===== src/rtl/fixed_point_pkg.sv =====
// Fixed-point number format shared by the interpolation/shading datapaths.
// fixed_point_t is a signed Q8.8 value; FP_MAX/FP_MIN are its saturation limits.
package fixed_point;

    localparam int unsigned W      = 16;
    localparam int unsigned FRAC_W = 8;

    typedef logic signed [W-1:0] fixed_point_t;

    localparam fixed_point_t FP_MAX = {1'b0, {(W-1){1'b1}}};
    localparam fixed_point_t FP_MIN = {1'b1, {(W-1){1'b0}}};

endpackage


===== src/rtl/fixed_point_alu_arbiter_if.sv =====
// Request/response bundle between NUM_REQ requesters and the shared ALU.
//   master : requester/consumer side (drives operands, valid, resp_ready)
//   slave  : ALU arbiter side (drives req_ready and the resp_* result)
interface fixed_point_alu_arbiter_if #(
    parameter int unsigned NUM_REQ = 4,
    parameter int unsigned ID_W    = (NUM_REQ > 1) ? $clog2(NUM_REQ) : 1
);

    logic [NUM_REQ-1:0]                       req_valid;
    logic [NUM_REQ-1:0]                       req_ready;
    fixed_point::fixed_point_t [NUM_REQ-1:0]  req_op1;
    fixed_point::fixed_point_t [NUM_REQ-1:0]  req_op2;
    logic [NUM_REQ-1:0]                       req_sub;

    logic                                     resp_valid;
    logic                                     resp_ready;
    logic [ID_W-1:0]                          resp_id;
    fixed_point::fixed_point_t                resp_result;
    logic                                     resp_overflow;

    modport master (
        output req_valid, req_op1, req_op2, req_sub, resp_ready,
        input  req_ready, resp_valid, resp_id, resp_result, resp_overflow
    );

    modport slave (
        input  req_valid, req_op1, req_op2, req_sub, resp_ready,
        output req_ready, resp_valid, resp_id, resp_result, resp_overflow
    );

endinterface


===== src/rtl/fixed_point_alu_arbiter.sv =====
// Round-robin shared fixed-point add/subtract unit.
// Ports:
//   clk, rst_n : clock, asynchronous active-low reset
//   bus        : slave side of fixed_point_alu_arbiter_if
//                req_valid/req_ready/req_op1/req_op2/req_sub per requester,
//                resp_valid/resp_ready/resp_id/resp_result/resp_overflow result slot.
// req_ready is combinational (grant of the current cycle); all resp_* are registered.
module fixed_point_alu_arbiter
    import fixed_point::*;
#(
    parameter int unsigned NUM_REQ  = 4,
    parameter int unsigned SATURATE = 0,
    parameter int unsigned ID_W     = (NUM_REQ > 1) ? $clog2(NUM_REQ) : 1
) (
    input  logic                       clk,
    input  logic                       rst_n,
    fixed_point_alu_arbiter_if.slave   bus
);

    localparam int unsigned     FP_W     = $bits(fixed_point_t);
    localparam logic [ID_W:0]   NUM_REQ_X = (ID_W+1)'(NUM_REQ);
    localparam logic [ID_W-1:0] LAST_IDX  = ID_W'(NUM_REQ - 1);

    logic                 resp_valid_q;
    logic [ID_W-1:0]      resp_id_q;
    fixed_point_t         resp_result_q;
    logic                 resp_overflow_q;
    logic [ID_W-1:0]      ptr_q;

    logic                 slot_free_c;
    logic                 grant_vld_c;
    logic [ID_W-1:0]      grant_idx_c;
    logic [ID_W:0]        cand_c;
    logic                 accept_c;
    logic [NUM_REQ-1:0]   req_ready_c;
    fixed_point_t         op1_c;
    fixed_point_t         op2_c;
    logic                 sub_c;
    fixed_point_t         raw_c;
    logic                 ovf_c;
    fixed_point_t         result_c;
    logic [ID_W-1:0]      ptr_next_c;

    // Slot can take a new result if empty or being drained this cycle.
    assign slot_free_c = !resp_valid_q || bus.resp_ready;

    // Round-robin search: first valid requester at or after ptr, wrapping.
    always_comb begin
        grant_vld_c = 1'b0;
        grant_idx_c = '0;
        cand_c      = '0;
        for (int unsigned k = 0; k < NUM_REQ; k++) begin
            cand_c = {1'b0, ptr_q} + (ID_W+1)'(k);
            if (cand_c >= NUM_REQ_X) begin
                cand_c = cand_c - NUM_REQ_X;
            end
            if (!grant_vld_c && bus.req_valid[cand_c[ID_W-1:0]]) begin
                grant_vld_c = 1'b1;
                grant_idx_c = cand_c[ID_W-1:0];
            end
        end
    end

    assign accept_c = slot_free_c && grant_vld_c;

    // One-hot ready for the winner only when the slot can accept.
    always_comb begin
        req_ready_c = '0;
        if (accept_c) begin
            req_ready_c[grant_idx_c] = 1'b1;
        end
    end

    // Shared add/sub datapath on the granted operands.
    always_comb begin
        op1_c    = bus.req_op1[grant_idx_c];
        op2_c    = bus.req_op2[grant_idx_c];
        sub_c    = bus.req_sub[grant_idx_c];
        raw_c    = sub_c ? (op1_c - op2_c) : (op1_c + op2_c);
        // Overflow from sign bits: add needs equal signs flipping, sub needs
        // differing signs with the result taking op2's sign.
        if (sub_c) begin
            ovf_c = (op1_c[FP_W-1] != op2_c[FP_W-1]) && (raw_c[FP_W-1] == op2_c[FP_W-1]);
        end else begin
            ovf_c = (op1_c[FP_W-1] == op2_c[FP_W-1]) && (raw_c[FP_W-1] != op1_c[FP_W-1]);
        end
        result_c = raw_c;
        if ((SATURATE != 0) && ovf_c) begin
            result_c = op1_c[FP_W-1] ? FP_MIN : FP_MAX;
        end
    end

    // Pointer moves just past the winner.
    assign ptr_next_c = (grant_idx_c == LAST_IDX) ? '0 : (grant_idx_c + ID_W'(1));

    // Result slot and round-robin pointer.
    always_ff @(posedge clk or negedge rst_n) begin
        if (!rst_n) begin
            resp_valid_q    <= 1'b0;
            resp_id_q       <= '0;
            resp_result_q   <= '0;
            resp_overflow_q <= 1'b0;
            ptr_q           <= '0;
        end else if (accept_c) begin
            resp_valid_q    <= 1'b1;
            resp_id_q       <= grant_idx_c;
            resp_result_q   <= result_c;
            resp_overflow_q <= ovf_c;
            ptr_q           <= ptr_next_c;
        end else if (bus.resp_ready) begin
            resp_valid_q    <= 1'b0;
        end
    end

    assign bus.req_ready     = req_ready_c;
    assign bus.resp_valid    = resp_valid_q;
    assign bus.resp_id       = resp_id_q;
    assign bus.resp_result   = resp_result_q;
    assign bus.resp_overflow = resp_overflow_q;

endmodule


===== src/flat_wrapper.sv =====
// flat-port wrapper written by rule: the top's interface ports become plain ports
module fixed_point_alu_arbiter_flat import fixed_point::*;
#(
    parameter int unsigned NUM_REQ  = 4,
    parameter int unsigned SATURATE = 0,
    parameter int unsigned ID_W     = (NUM_REQ > 1) ? $clog2(NUM_REQ) : 1
)
  (clk, rst_n, bus_req_valid, bus_req_op1, bus_req_op2, bus_req_sub, bus_resp_ready, bus_req_ready, bus_resp_valid, bus_resp_id, bus_resp_result, bus_resp_overflow);
  fixed_point_alu_arbiter_if #(.NUM_REQ(NUM_REQ), .ID_W(ID_W)) bus_i ();
  input  logic clk;
  input  logic rst_n;
  input wire logic [$bits(bus_i.req_valid)-1:0] bus_req_valid;
  input wire logic [$bits(bus_i.req_op1)-1:0] bus_req_op1;
  input wire logic [$bits(bus_i.req_op2)-1:0] bus_req_op2;
  input wire logic [$bits(bus_i.req_sub)-1:0] bus_req_sub;
  input wire logic [$bits(bus_i.resp_ready)-1:0] bus_resp_ready;
  output wire logic [$bits(bus_i.req_ready)-1:0] bus_req_ready;
  output wire logic [$bits(bus_i.resp_valid)-1:0] bus_resp_valid;
  output wire logic [$bits(bus_i.resp_id)-1:0] bus_resp_id;
  output wire logic [$bits(bus_i.resp_result)-1:0] bus_resp_result;
  output wire logic [$bits(bus_i.resp_overflow)-1:0] bus_resp_overflow;
  assign bus_i.req_valid = bus_req_valid;
  assign bus_i.req_op1 = bus_req_op1;
  assign bus_i.req_op2 = bus_req_op2;
  assign bus_i.req_sub = bus_req_sub;
  assign bus_i.resp_ready = bus_resp_ready;
  assign bus_req_ready = bus_i.req_ready;
  assign bus_resp_valid = bus_i.resp_valid;
  assign bus_resp_id = bus_i.resp_id;
  assign bus_resp_result = bus_i.resp_result;
  assign bus_resp_overflow = bus_i.resp_overflow;
  fixed_point_alu_arbiter #(.NUM_REQ(NUM_REQ), .SATURATE(SATURATE), .ID_W(ID_W)) u_core (.clk(clk), .rst_n(rst_n), .bus(bus_i));
endmodule

===== config.mk =====
export PLATFORM = ihp-sg13g2
export DESIGN_NAME = fixed_point_alu_arbiter_flat
export DESIGN_NICKNAME = d
export VERILOG_FILES = /design/src/rtl/fixed_point_pkg.sv /design/src/rtl/fixed_point_alu_arbiter_if.sv /design/src/rtl/fixed_point_alu_arbiter.sv /design/src/flat_wrapper.sv
export SDC_FILE = /design/constraint.sdc
export NUM_CORES = 1
export LEC_CHECK = 0
export BUFFER_PORTS_ARGS = -buffer_cell sg13g2_buf_4
export CAP_MARGIN = 25
export CELL_PAD_IN_SITES_DETAIL_PLACEMENT = 0
export CELL_PAD_IN_SITES_GLOBAL_PLACEMENT = 1
export CORE_MARGIN = 30
export CORE_UTILIZATION = 43
export CTS_BUF_LIST = sg13g2_buf_8
export CTS_CLUSTER_DIAMETER = 120
export DETAILED_ROUTE_END_ITERATION = 8
export HOLD_SLACK_MARGIN = 0.02
export PLACE_DENSITY = 0.9
export SLEW_MARGIN = 20
export SYNTH_ARGS = -nofsm -noshare
export SYNTH_HDL_FRONTEND = slang
export SYNTH_SLANG_ARGS = --single-unit

===== constraint.sdc =====
create_clock -name clk -period 7.2 [get_ports clk]
set_input_delay 0.72 -clock clk [delete_from_list [all_inputs] [get_ports clk]]
set_output_delay 0.72 -clock clk [all_outputs]
set_load 0.02 [all_outputs]

Word-level counts from Yosys, hierarchy flattened
Index checks and enable logic that the tools add are counted.
{"block": "totals", "regBits": 22, "elab_cells": 77, "in_bits": 139}
{"block": "classes", "n_reduce_logical": 13, "n_lt_le_gt_ge": 10, "n_eq_ne": 5, "addsub": 10, "n_mux": 34}
{"op": "binary-select mux 16 bit (select 2 bit)", "count": 2}
{"op": "2-to-1 mux 16 bit", "count": 3}
{"op": "2-to-1 mux 2 bit", "count": 9}
{"op": "adder 16 bit", "count": 1}
{"op": "subtractor 16 bit", "count": 1}
{"op": "< comparator 2 x 3 -> 1 bit (second input constant)", "count": 5}
{"op": "2-to-1 mux 1 bit", "count": 13}
{"op": "binary-select mux 1 bit (select 2 bit)", "count": 5}
{"op": "greater-or-equal comparator 3 bit (second input constant)", "count": 3}
{"op": "subtractor 2 x 1 -> 2 bit (second input constant)", "count": 4}
{"op": "logical AND 1 bit", "count": 7}
{"op": "adder 2 x 2 -> 3 bit (second input constant)", "count": 2}
{"op": "logical NOT 1 bit", "count": 4}
{"op": "2-to-1 mux 4 bit", "count": 1}
{"op": "adder 2 x 1 -> 3 bit (second input constant)", "count": 1}
{"op": "greater-or-equal comparator 2 x 3 -> 1 bit (second input constant)", "count": 1}
{"op": "adder 2 x 1 -> 2 bit (second input constant)", "count": 1}
{"op": "demux 1 bit (select 2 bit)", "count": 1}
{"op": "equality test 1 bit", "count": 2}
{"op": "equality test 2 bit (second input constant)", "count": 1}
{"op": "greater-or-equal comparator 2 x 1 -> 1 bit (second input constant)", "count": 1}
{"op": "inequality test 1 bit", "count": 2}
{"op": "nonzero test 2 bit", "count": 1}
{"op": "logical OR 1 bit", "count": 1}

Depth between registers and ports, before layout
Gate-level depths: netlist of the first run.
{"block": "depth", "word_depth": 21, "depth_mapped": 19, "mapped_depth_nobuf": 14}

Worst setup path after synthesis of the first run
Ideal clock, no wire load.
{"block": "synth_timing", "path_kind": "input to register", "startpoint": "input port bus_req_valid[3]", "endpoint": "register u_core.resp_result_q[15], in the netlist u_core.bus.resp_result[15]", "n_path_buf": 5, "setup_ns": 0.132, "t_required_ns": 7.068, "slack_ns": 4.134, "arrival_time_ns": 2.934, "path_stages": 19, "path_cell_list": "mux2_1 > o21ai_1 > buf_4 > or2_1 > buf_4 > mux4_1 > buf_2 > nor4_2 > buf_8 > a21oi_1 > or4_1 > buf_1 > a221oi_1 > or4_1 > a21o_1 > a21oi_2 > a21o_1 > nand4_1 > nand4_1"}
{"block": "synth_via", "elab_chain_len": 16, "word_cells_on_any_way": 32, "classes_between": "2 x add/sub; 23 x mux; 7 x reduce/logical"}
{"element": "start: declaration", "line": "flat_wrapper.sv:12", "rtl": "input wire logic [$bits(bus_i.req_valid)-1:0] bus_req_valid;"}
{"element": "binary-select mux 1 bit (select 2 bit)", "line": "fixed_point_alu_arbiter.sv:57", "rtl": "if (!grant_vld_c && bus.req_valid[cand_c[ID_W-1:0]]) begin"}
{"element": "2-to-1 mux 1 bit (implied by the code)", "line": "fixed_point_alu_arbiter.sv:57"}
{"element": "2-to-1 mux 1 bit", "line": "fixed_point_alu_arbiter.sv:57"}
{"element": "logical NOT 1 bit", "line": "fixed_point_alu_arbiter.sv:57"}
{"element": "logical AND 1 bit", "line": "fixed_point_alu_arbiter.sv:57"}
{"element": "2-to-1 mux 1 bit", "line": "fixed_point_alu_arbiter.sv:57"}
{"element": "logical NOT 1 bit", "line": "fixed_point_alu_arbiter.sv:57"}
{"element": "logical AND 1 bit", "line": "fixed_point_alu_arbiter.sv:57"}
{"element": "2-to-1 mux 1 bit", "line": "fixed_point_alu_arbiter.sv:57"}
{"element": "logical NOT 1 bit", "line": "fixed_point_alu_arbiter.sv:57"}
{"element": "logical AND 1 bit", "line": "fixed_point_alu_arbiter.sv:57"}
{"element": "2-to-1 mux 2 bit", "line": "fixed_point_alu_arbiter.sv:57"}
{"element": "binary-select mux 16 bit (select 2 bit) (on tied branches)", "line": "fixed_point_alu_arbiter.sv:76, fixed_point_alu_arbiter.sv:77"}
{"element": "2-to-1 mux 16 bit (on tied branches)", "line": "fixed_point_alu_arbiter.sv:76, fixed_point_alu_arbiter.sv:77"}
{"element": "adder 16 bit or subtractor 16 bit (tied branches)", "line": "fixed_point_alu_arbiter.sv:79", "rtl": "raw_c = sub_c ? (op1_c - op2_c) : (op1_c + op2_c);"}
{"element": "2-to-1 mux 16 bit", "line": "fixed_point_alu_arbiter.sv:79"}
{"element": "end signal: assignment", "line": "fixed_point_alu_arbiter.sv:107", "rtl": "resp_result_q <= result_c;"}
{"element": "end: declaration", "line": "fixed_point_alu_arbiter.sv:26", "rtl": "fixed_point_t resp_result_q;"}
Several ways; a longest one is shown, not always the timed one. The select of a mux whose other input is x is not followed.
A chain may end at the register's enable or synchronous reset.

Worst setup path after layout of the first run
Same ends and word-level chain as after synthesis.

==> results.py, run 1 <==
metrics = {
    "layout": {
        "layout_commonest_cell": "buf_4",
        "n_fill_cell": 834,
        "area_delta_synth_final_pct": 34.2,
        "nNetsFinal": 769,
        "drive_gt1_share_pct": 27.8,
        "layout_common_cells": "162 x buf_4, 46 x inv_1, 43 x o21ai_1, 40 x mux4_1, 38 x buf_1",
        "post-route-cell-area_um2": 8980,
        "diodes": 0,
    },
    "sta": {
        "rsz0062_at_grt": "no",
        "setup_viol": 0,
        "max_slew_margin_pct": 82.1,
        "fin_hold_ws_ns": 0.284,
        "hold_violations": 0,
        "fin_skew_ns": 0.00342,
        "finalSetupTns_ns": 0,
        "fanout_violations": 0,
        "fmax_ghz": 0.240,
        "slew_violations": 0,
        "fin_crit_sh_pct": 57.8,
        "fin_crit_ns": 4.16,
        "worst_pin_slew_ns": 0.450,
    },
    "worst_setup_path": {
        "required_ns": 7.21,
        "crit_fanout": 8,
        "crit_top_cell": "buf_1",
        "crit_chain": "buf_4 -> mux2_1 -> o21ai_1 -> nor2_2 -> buf_1 -> buf_1 -> buf_1 -> mux4_1 -> nor4_1 -> nand3_1 -> nand3_1 -> a221oi_1 -> or4_1 -> a21o_1 -> a21oi_2 -> a21oi_2 -> o21ai_1 -> nand4_1",
        "crit_buf_inv": 4,
        "cpLargestDelayFamily": "buffers and inverters",
        "start_kind": "input pin",
        "worstSetupPathType": "in -> reg",
        "critPathSlowestCell": "mux4_1",
        "cp-end-kind": "register",
        "critPathMaxStageDelay_ns": 0.38,
        "critical_path_arrival_ns": 4.17,
    },
    "placement": {
        "place_congestion": 0.611,
        "dp_hpwl_mm": 17.1,
        "port_buffers": 162,
        "place_area_um2": 8850,
    },
    "pwr": {
        "ir_drop_uv": 3910,
        "p_leak_uw": 0.444,
        "power_density_nw_per_um2": 153,
        "power.total_uw": 1370,
    },
    "cts": {
        "cts_tree": "done",
        "root_buffer": "buf_8",
        "path_clk_slew_ns": 0.03,
        "cts_max_level": 2,
        "cts_resized": 0,
        "post-cts-setup-buffers": 0,
        "worstSkewPairLatency_ns": 0.15,
        "clkSinkCount": 22,
        "hold_buffers": 0,
        "clock_path_buffers": 2,
        "cts_buffers": 5,
    },
    "detailed_routing": {
        "metal2Wirelength_mm": 9.11,
        "metal3_length_mm": 9.82,
        "vias": 3832,
        "dr.first_iter.drc_count": 227,
        "via_per_inst": 6.08,
        "avgRoutedWirePerCell_um": 30.4,
        "wl_metal4_um": 222,
        "drtAntennaViolNets": 0,
        "first_pass_iters": 4,
        "wl_mm": 19.2,
        "topRoutingLayerUsed": "Metal4",
        "post-route-drc-count": 0,
    },
    "logic_synthesis": {
        "synth.distinct_cells": 35,
        "synthCells": 467,
        "netlist.area_leader.share_pct": 22.8,
        "ys_warn_count": 1,
        "synth.area.top_cells": "mux4_1 23%, dfrbpq_1 16%, xnor2_1 6.3%",
        "ys_ff_latch": 22,
        "syn-cell-area_um2": 6690,
        "syn_area_per_cell_um2": 14.3,
        "seq_area_frac_synth_pct": 16.1,
        "ys.flop_type": "dfrbpq_1",
        "syn_nets": 606,
        "synth_top_area_cell": "mux4_1",
    },
    "grt": {
        "grt_pass1_wl_mm": 28.5,
        "grt_pass1_vias": 4040,
        "gr-usage-all-layers_pct": 7.37,
        "antenna_found_initial": 0,
        "grt-ovfl-total": 0,
        "grt_max_degree": 9,
    },
    "status": {
        "status": "complete, no violations",
    },
    "die": {
        "pin_count": 163,
        "die_area_um2": 34100,
        "start_util_pct": 44.5,
        "tap_cells": 0,
        "die_y_um": 185,
        "fp.coreArea_um2": 15000,
        "rows": 32,
        "die_w_um": 185,
    },
    "job": {
        "maxCapViolations": 0,
    },
    "min_path": {
        "hold_class": "reg -> reg",
    },
}
==> report_power, final <==
group	switching, uW	total, uW	internal [uW]
logic	508	1010	507
registers	21.7	271	249
clock network	32.5	84.8	52.0
total	562	1370	808
==> stage by stage <==
step / utilization, % / cells / setup slack, ns
floorplan: - / 467 / 4.13
global placement: 58.8 / 623 / 2.98
detailed placement: 58.8 / 623 / 2.84
CTS: 59.7 / 630 / 2.99
global route: 59.7 / 630 / 2.77
finish: 59.7 / 630 / 3.04
==> synth_stat cells, drive strengths merged, types with 7 or more instances <==
master / instances
a221oi: 9
nand2: 30
mux2: 13
nand4: 9
a21oi: 22
mux4: 40
nor3: 17
nand3: 20
xor2: 9
nor2: 32
nor4: 12
dfrbpq: 22
xnor2: 29
nand2b: 13
buf: 44
and3: 7
inv: 44
or3: 8
o21ai: 43
and2: 9
==> state kept, by name, indices dropped and copies added (netlist names) <==
signal,cells
u_core.bus.resp_valid,1
u_core.ptr_q,2
u_core.bus.resp_id,2
u_core.bus.resp_result,16
u_core.bus.resp_overflow,1
==> logic make-up (layout without fill, tap and decap cells) <==
| family | after synthesis | in the layout | synth area share, % |
|---|---|---|---|
| buffers and inverters | 88 | 251 | 10.6 |
| multiplexers | 53 | 53 | 26.3 |
| flip-flops | 22 | 22 | 16.1 |
| XOR/XNOR | 38 | 38 | 8.25 |
| AO/OA/AOI/OAI | 83 | 83 | 12.7 |
| AND/OR/NAND/NOR | 183 | 183 | 26.1 |
==> worst register-to-register path, delay by kind of cell, from the launching register on <==
kind | cells | stage delay (ns)
multiplexers | 2 | 0.53
AO/OA/AOI/OAI | 6 | 0.69
buffers and inverters | 3 | 1.09
AND/OR/NAND/NOR | 6 | 1.12
flip-flops | 1 | 0.21
==> metal layers <==
metal	vias to the layer above	track usage, %
Metal1	2063	-
Metal2	1712	16.2
Metal4	0	0
Metal3	57	13.5
Metal5	-	0
==> area by class of cell <==
type	instances	area, um^2	area share, %
multi-input combinational	357	4900	54.6
timing repair buffer	200	2630	29.3
sequential	22	1080	12.0
inverter	44	240	2.67
clock buffer	5	118	1.31
clock inverter	2	10.9	0.121
==> path summary, 6_finish.rpt <==
path,from,to,slack (ns),cells after the start
worst min-delay path,u_core.bus.resp_result[7],u_core.bus.resp_result[7],0.28,2
min in group asynchronous,rst_n,u_core.ptr_q[0],0.79,1
worst max-delay path,bus_req_valid[3],u_core.bus.resp_result[15],3.04,18
max in group asynchronous,rst_n,u_core.bus.resp_overflow,6.11,2
worst min register to register,u_core.bus.resp_result[7],u_core.bus.resp_result[7],0.28,2
worst max register to register,u_core.ptr_q[1],u_core.bus.resp_result[15],3.42,17
No activity file was read; power rests on OpenSTA's default activity.
==> run 2: changes to the inputs <==
--- a/config.mk
+++ b/config.mk
@@ -10,12 +10,12 @@
 export CELL_PAD_IN_SITES_DETAIL_PLACEMENT = 0
 export CELL_PAD_IN_SITES_GLOBAL_PLACEMENT = 1
 export CORE_MARGIN = 30
-export CORE_UTILIZATION = 43
+export CORE_UTILIZATION = 40
 export CTS_BUF_LIST = sg13g2_buf_8
 export CTS_CLUSTER_DIAMETER = 120
 export DETAILED_ROUTE_END_ITERATION = 8
 export HOLD_SLACK_MARGIN = 0.02
-export PLACE_DENSITY = 0.9
+export PLACE_DENSITY = 0.84
 export SLEW_MARGIN = 20
 export SYNTH_ARGS = -nofsm -noshare
 export SYNTH_HDL_FRONTEND = slang
==> constraint.sdc (replaced) <==
create_clock -name clk -period 3.92 [get_ports clk]
set_input_delay 0.392 -clock clk [delete_from_list [all_inputs] [get_ports clk]]
set_output_delay 0.392 -clock clk [all_outputs]
set_load 0.02 [all_outputs]
==> run 2 against run 1 <==
- cell count up 0.16%
- combinational power increased by 84%
- clock skew down 0.00065 ns
- worst hold slack better by 0.0036 ns
- flip-flop and latch count is the same
- first-iteration DRC count decreased by 37%
- die area rose by 5.0%
- sequential power up 85%
- global-route usage shrank 0.30 points
- critical path type unchanged
- final area increased by 0.10%
==> results.py, run 2 (synthesized netlist as in run 1, its figures left out) <==
metrics = {
    "sta": {
        "fin_crit_sh_pct": 86.0,
        "hold_violations": 0,
        "fanout_violations": 0,
        "fin_hold_ws_ns": 0.288,
        "fmax_ghz": 0.296,
        "max_slew_margin_pct": 86.4,
        "rsz0062_at_grt": "no",
        "worst_pin_slew_ns": 0.341,
        "finalSetupTns_ns": 0,
        "fin_skew_ns": 0.00277,
        "fin_crit_ns": 3.37,
        "slew_violations": 0,
        "setup_viol": 0,
    },
    "min_path": {
        "min_from": "u_core.bus.resp_result[10]",
        "hold_class": "reg -> reg",
    },
    "layout": {
        "drive_gt1_share_pct": 27.9,
        "seqCellArea_um2": 1080,
        "area_delta_synth_final_pct": 34.3,
        "largest_reg_flops": 16,
        "diodes": 0,
        "multi_input_area_um2": 4900,
        "n_fill_cell": 943,
        "layout_common_cells": "162 x buf_4, 46 x inv_1, 43 x o21ai_1, 40 x mux4_1, 38 x buf_1",
        "layout_commonest_cell": "buf_4",
        "nNetsFinal": 770,
    },
    "grt": {
        "grt_pass1_wl_mm": 29.0,
        "grt_pass1_vias": 4058,
        "grt_use_metal3_pct": 12.8,
        "grt-ovfl-total": 0,
        "grt_max_degree": 9,
        "grt.busiest_layer": "Metal2",
        "gr-usage-metal2_pct": 15.7,
        "antenna_found_initial": 0,
        "gr-usage-all-layers_pct": 7.07,
        "use_metal4_pct": 0,
    },
    "detailed_routing": {
        "avgRoutedWirePerCell_um": 30.8,
        "dr.first_iter.drc_count": 143,
        "vias": 3852,
        "drtAntennaViolNets": 0,
        "first_pass_iters": 4,
        "via_per_inst": 6.10,
        "post-route-drc-count": 0,
        "wl_mm": 19.4,
    },
    "worst_setup_path": {
        "cp-end-kind": "register",
        "r2r_start": "u_core.ptr_q[1]",
        "setup.worst_path.start": "bus_req_valid[3]",
        "worstSetupPathType": "in -> reg",
        "critical_path_arrival_ns": 3.38,
        "crit_fanout": 8,
        "start_kind": "input pin",
        "required_ns": 3.93,
    },
    "cts": {
        "clkSinkCount": 22,
        "root_buffer": "buf_8",
        "cts_resized": 0,
        "path_clk_slew_ns": 0.03,
        "cts_max_level": 2,
        "cts_tree": "done",
        "post-cts-setup-buffers": 0,
        "hold_buffers": 0,
        "worstSkewPairLatency_ns": 0.14,
        "clock_path_buffers": 2,
        "cts_buffers": 5,
    },
    "pwr": {
        "power_density_nw_per_um2": 280,
        "p_leak_uw": 0.538,
        "power.total_uw": 2510,
        "ir_drop_uv": 3450,
    },
    "die": {
        "pin_count": 163,
        "rows": 34,
        "die_y_um": 189,
        "die_w_um": 189,
        "fp.coreArea_um2": 16500,
        "tap_cells": 0,
        "start_util_pct": 40.5,
        "die_area_um2": 35800,
    },
    "placement": {
        "place_congestion": 0.600,
        "dp_hpwl_mm": 17.4,
        "port_buffers": 162,
    },
    "job": {
        "maxCapViolations": 0,
    },
    "status": {
        "status": "complete, no violations",
    },
}
==> run 2: where the power goes <==
part           total (uW)  switching, uW  internal (uW)
Combinational        1860            929            931
Clock                 154           58.3           95.5
Sequential            501           42.4            458
Total                2510           1030           1480
==> run 2: critical path, stage by stage <==
cell      delay (ns)
buf_4           0.08
mux2_1          0.10
o21ai_1         0.11
nor2_2          0.30
buf_1           0.31
buf_2           0.26
mux4_1          0.28
buf_1           0.15
nor4_1          0.17
nand3_1         0.19
nand3_1         0.15
a221oi_1        0.14
or4_1           0.21
a21o_1          0.14
a21oi_2         0.08
a21oi_2         0.09
o21ai_1         0.12
nand4_1         0.12
==> run 2: metal layers <==
layer / part of all wire [%] / wire length [um]
Metal2: 47 / 9180
Metal3: 51 / 9880
Metal4: 1.7 / 332
Metal5: 0.22 / 43
==> run 2: area by class of cell <==
type | count | area share, %
clock inverters | 2 | 0.121
multi-input cells | 357 | 54.6
flip-flops and latches | 22 | 12.0
inverters | 44 | 2.67
clock buffers | 5 | 1.31
repair buffers | 201 | 29.3
==> run 2: path summary, 6_finish.rpt <==
kind,endpoint,cells after the start,slack (ns)
worst max register to register,u_core.bus.resp_result[15],17,0.58
min in group asynchronous,u_core.bus.resp_valid,1,0.46
worst min-delay path,u_core.bus.resp_result[10],2,0.29
max in group asynchronous,u_core.bus.resp_result[13],2,3.17
worst min register to register,u_core.bus.resp_result[10],2,0.29
worst max-delay path,u_core.bus.resp_result[15],18,0.55
==> run 2: stage by stage <==
step | setup WS, ns | utilization [%] | std cells | area [um^2]
detailed placement | 0.397 | 53.6 | 624 | 8860
finish | 0.547 | 54.4 | 631 | 8990
global route | 0.298 | 54.4 | 631 | 8990
global placement | 0.514 | 53.6 | 624 | 8860
floorplan | 1.18 | - | 467 | 6690
CTS | 0.543 | 54.4 | 631 | 8990
==> run 3: changes to the inputs <==
--- a/config.mk
+++ b/config.mk
@@ -7,15 +7,13 @@
 export LEC_CHECK = 0
 export BUFFER_PORTS_ARGS = -buffer_cell sg13g2_buf_4
 export CAP_MARGIN = 25
-export CELL_PAD_IN_SITES_DETAIL_PLACEMENT = 0
-export CELL_PAD_IN_SITES_GLOBAL_PLACEMENT = 1
 export CORE_MARGIN = 30
-export CORE_UTILIZATION = 40
+export CORE_UTILIZATION = 45
 export CTS_BUF_LIST = sg13g2_buf_8
 export CTS_CLUSTER_DIAMETER = 120
 export DETAILED_ROUTE_END_ITERATION = 8
 export HOLD_SLACK_MARGIN = 0.02
-export PLACE_DENSITY = 0.84
+export PLACE_DENSITY = 0.72
 export SLEW_MARGIN = 20
 export SYNTH_ARGS = -nofsm -noshare
 export SYNTH_HDL_FRONTEND = slang
==> run 3 against run 2 <==
- register-to-register slack is essentially flat
- global-route usage grew 0.23 points
- non-clock buffer count grew 5
- critical path depth is the same
- largest power group unchanged
==> results.py, run 3 (synthesized netlist as in run 1, its figures left out) <==
metrics = {
    "pwr": {
        "power.total_uw": 2510,
        "p_leak_uw": 0.423,
        "power_density_nw_per_um2": 278,
        "ir_drop_uv": 4700,
    },
    "cts": {
        "clkSinkCount": 22,
        "cts_buffers": 5,
        "hold_buffers": 0,
        "cts_max_level": 2,
        "cts_tree": "done",
        "post-cts-setup-buffers": 0,
        "path_clk_slew_ns": 0.03,
        "clock_path_buffers": 2,
        "worstSkewPairLatency_ns": 0.14,
        "cts_resized": 0,
        "root_buffer": "buf_8",
    },
    "sta": {
        "setup_viol": 0,
        "slew_violations": 0,
        "worst_pin_slew_ns": 0.394,
        "fin_crit_sh_pct": 86.3,
        "fmax_ghz": 0.296,
        "rsz0062_at_grt": "no",
        "fin_crit_ns": 3.38,
        "fin_hold_ws_ns": 0.283,
        "fin_skew_ns": 0.00113,
        "hold_violations": 0,
        "finalSetupTns_ns": 0,
        "max_slew_margin_pct": 84.3,
        "fanout_violations": 0,
    },
    "layout": {
        "diodes": 0,
        "layout_commonest_cell": "buf_4",
        "area_delta_synth_final_pct": 35.0,
        "layout_common_cells": "162 x buf_4, 46 x inv_1, 43 x o21ai_1, 40 x mux4_1, 40 x buf_1",
        "n_fill_cell": 781,
        "post-route-cell-area_um2": 9030,
        "drive_gt1_share_pct": 28.1,
        "largest_reg_flops": 16,
        "nNetsFinal": 775,
    },
    "die": {
        "rows": 32,
        "start_util_pct": 45.5,
        "die_area_um2": 33100,
        "die_w_um": 182,
        "pin_count": 163,
        "tap_cells": 0,
        "die_y_um": 182,
        "fp.coreArea_um2": 14700,
    },
    "worst_setup_path": {
        "crit_chain": "buf_4 -> mux2_1 -> o21ai_1 -> nor2_2 -> buf_2 -> buf_1 -> mux4_1 -> buf_1 -> nor4_1 -> nand3_1 -> nand3_1 -> a221oi_1 -> or4_1 -> a21o_1 -> a21oi_2 -> a21oi_2 -> o21ai_1 -> nand4_1",
        "start_kind": "input pin",
        "critPathMaxStageDelay_ns": 0.34,
        "cp-end-kind": "register",
        "critical_path_arrival_ns": 3.39,
        "worstSetupPathType": "in -> reg",
        "crit_fanout": 8,
        "critPathSlowestCell": "buf_1",
        "required_ns": 3.93,
        "rrSetupSlack_ns": 0.59,
    },
    "detailed_routing": {
        "avgRoutedWirePerCell_um": 29.1,
        "dr.first_iter.drc_count": 178,
        "via_per_inst": 6.12,
        "first_pass_iters": 4,
        "drtAntennaViolNets": 0,
        "post-route-drc-count": 0,
        "vias": 3891,
        "wl_mm": 18.5,
    },
    "placement": {
        "place_area_um2": 8900,
        "port_buffers": 162,
        "place_congestion": 0.629,
        "dp_hpwl_mm": 16.7,
    },
    "grt": {
        "grt-ovfl-total": 0,
        "antenna_found_initial": 0,
        "grt_pass1_vias": 4072,
        "grt_max_degree": 9,
        "gr-usage-all-layers_pct": 7.30,
        "grt_pass1_wl_mm": 28.0,
    },
    "min_path": {
        "hold_class": "reg -> reg",
    },
    "job": {
        "maxCapViolations": 0,
    },
    "status": {
        "status": "complete, no violations",
    },
}
==> run 3: cell count changes in the layout (fill, tap and decap cells not counted) <==
cell   before  now
buf_1      38   40
buf_2       1    4
==> run 3: through the flow <==
step,cells,setup WS (ns),utilization [%]
after floorplan,467,1.18,-
after global placement,629,0.532,60.6
after detailed placement,629,0.402,60.6
after CTS,636,0.553,61.5
after global routing,636,0.255,61.5
final,636,0.538,61.5
==> run 3: final timing paths <==
check                                          start                          to  cells past startpoint
hold / removal             u_core.bus.resp_result[5]   u_core.bus.resp_result[5]                      2
hold reg to reg            u_core.bus.resp_result[5]   u_core.bus.resp_result[5]                      2
max in group asynchronous                      rst_n    u_core.bus.resp_overflow                      3
min in group asynchronous                      rst_n   u_core.bus.resp_result[3]                      1
setup / recovery                    bus_req_valid[3]  u_core.bus.resp_result[15]                     18
setup reg to reg                     u_core.ptr_q[1]  u_core.bus.resp_result[15]                     17
==> run 3: layout make-up <==
class / count / area, um^2 / area share, %
clock inverters: 2 / 10.9 / 0.121
multi-input cells: 357 / 4900 / 54.3
flip-flops and latches: 22 / 1080 / 11.9
clock buffers: 5 / 118 / 1.31
repair buffers: 206 / 2680 / 29.7
inverters: 44 / 240 / 2.65
==> run 3: worst max-delay path, delay by kind of cell <==
family	cells	cell delay [ns]
buffers and inverters	4	0.82
multiplexers	2	0.41
AND/OR/NAND/NOR	6	1.07
AO/OA/AOI/OAI	6	0.68
==> run 3: power by group <==
| group | switching, uW | internal [uW] |
|---|---|---|
| Clock | 54.9 | 95.5 |
| Combinational | 928 | 936 |
| Sequential | 39.4 | 458 |
| Total | 1020 | 1490 |
==> run 3: per-layer routing <==
metal,global-route usage [%],vias to the layer above,wire (um)
Metal1,-,2083,-
Metal2,16.4,1741,8940
Metal3,13.1,65,9310
Metal4,0,2,234
Metal5,0,-,14
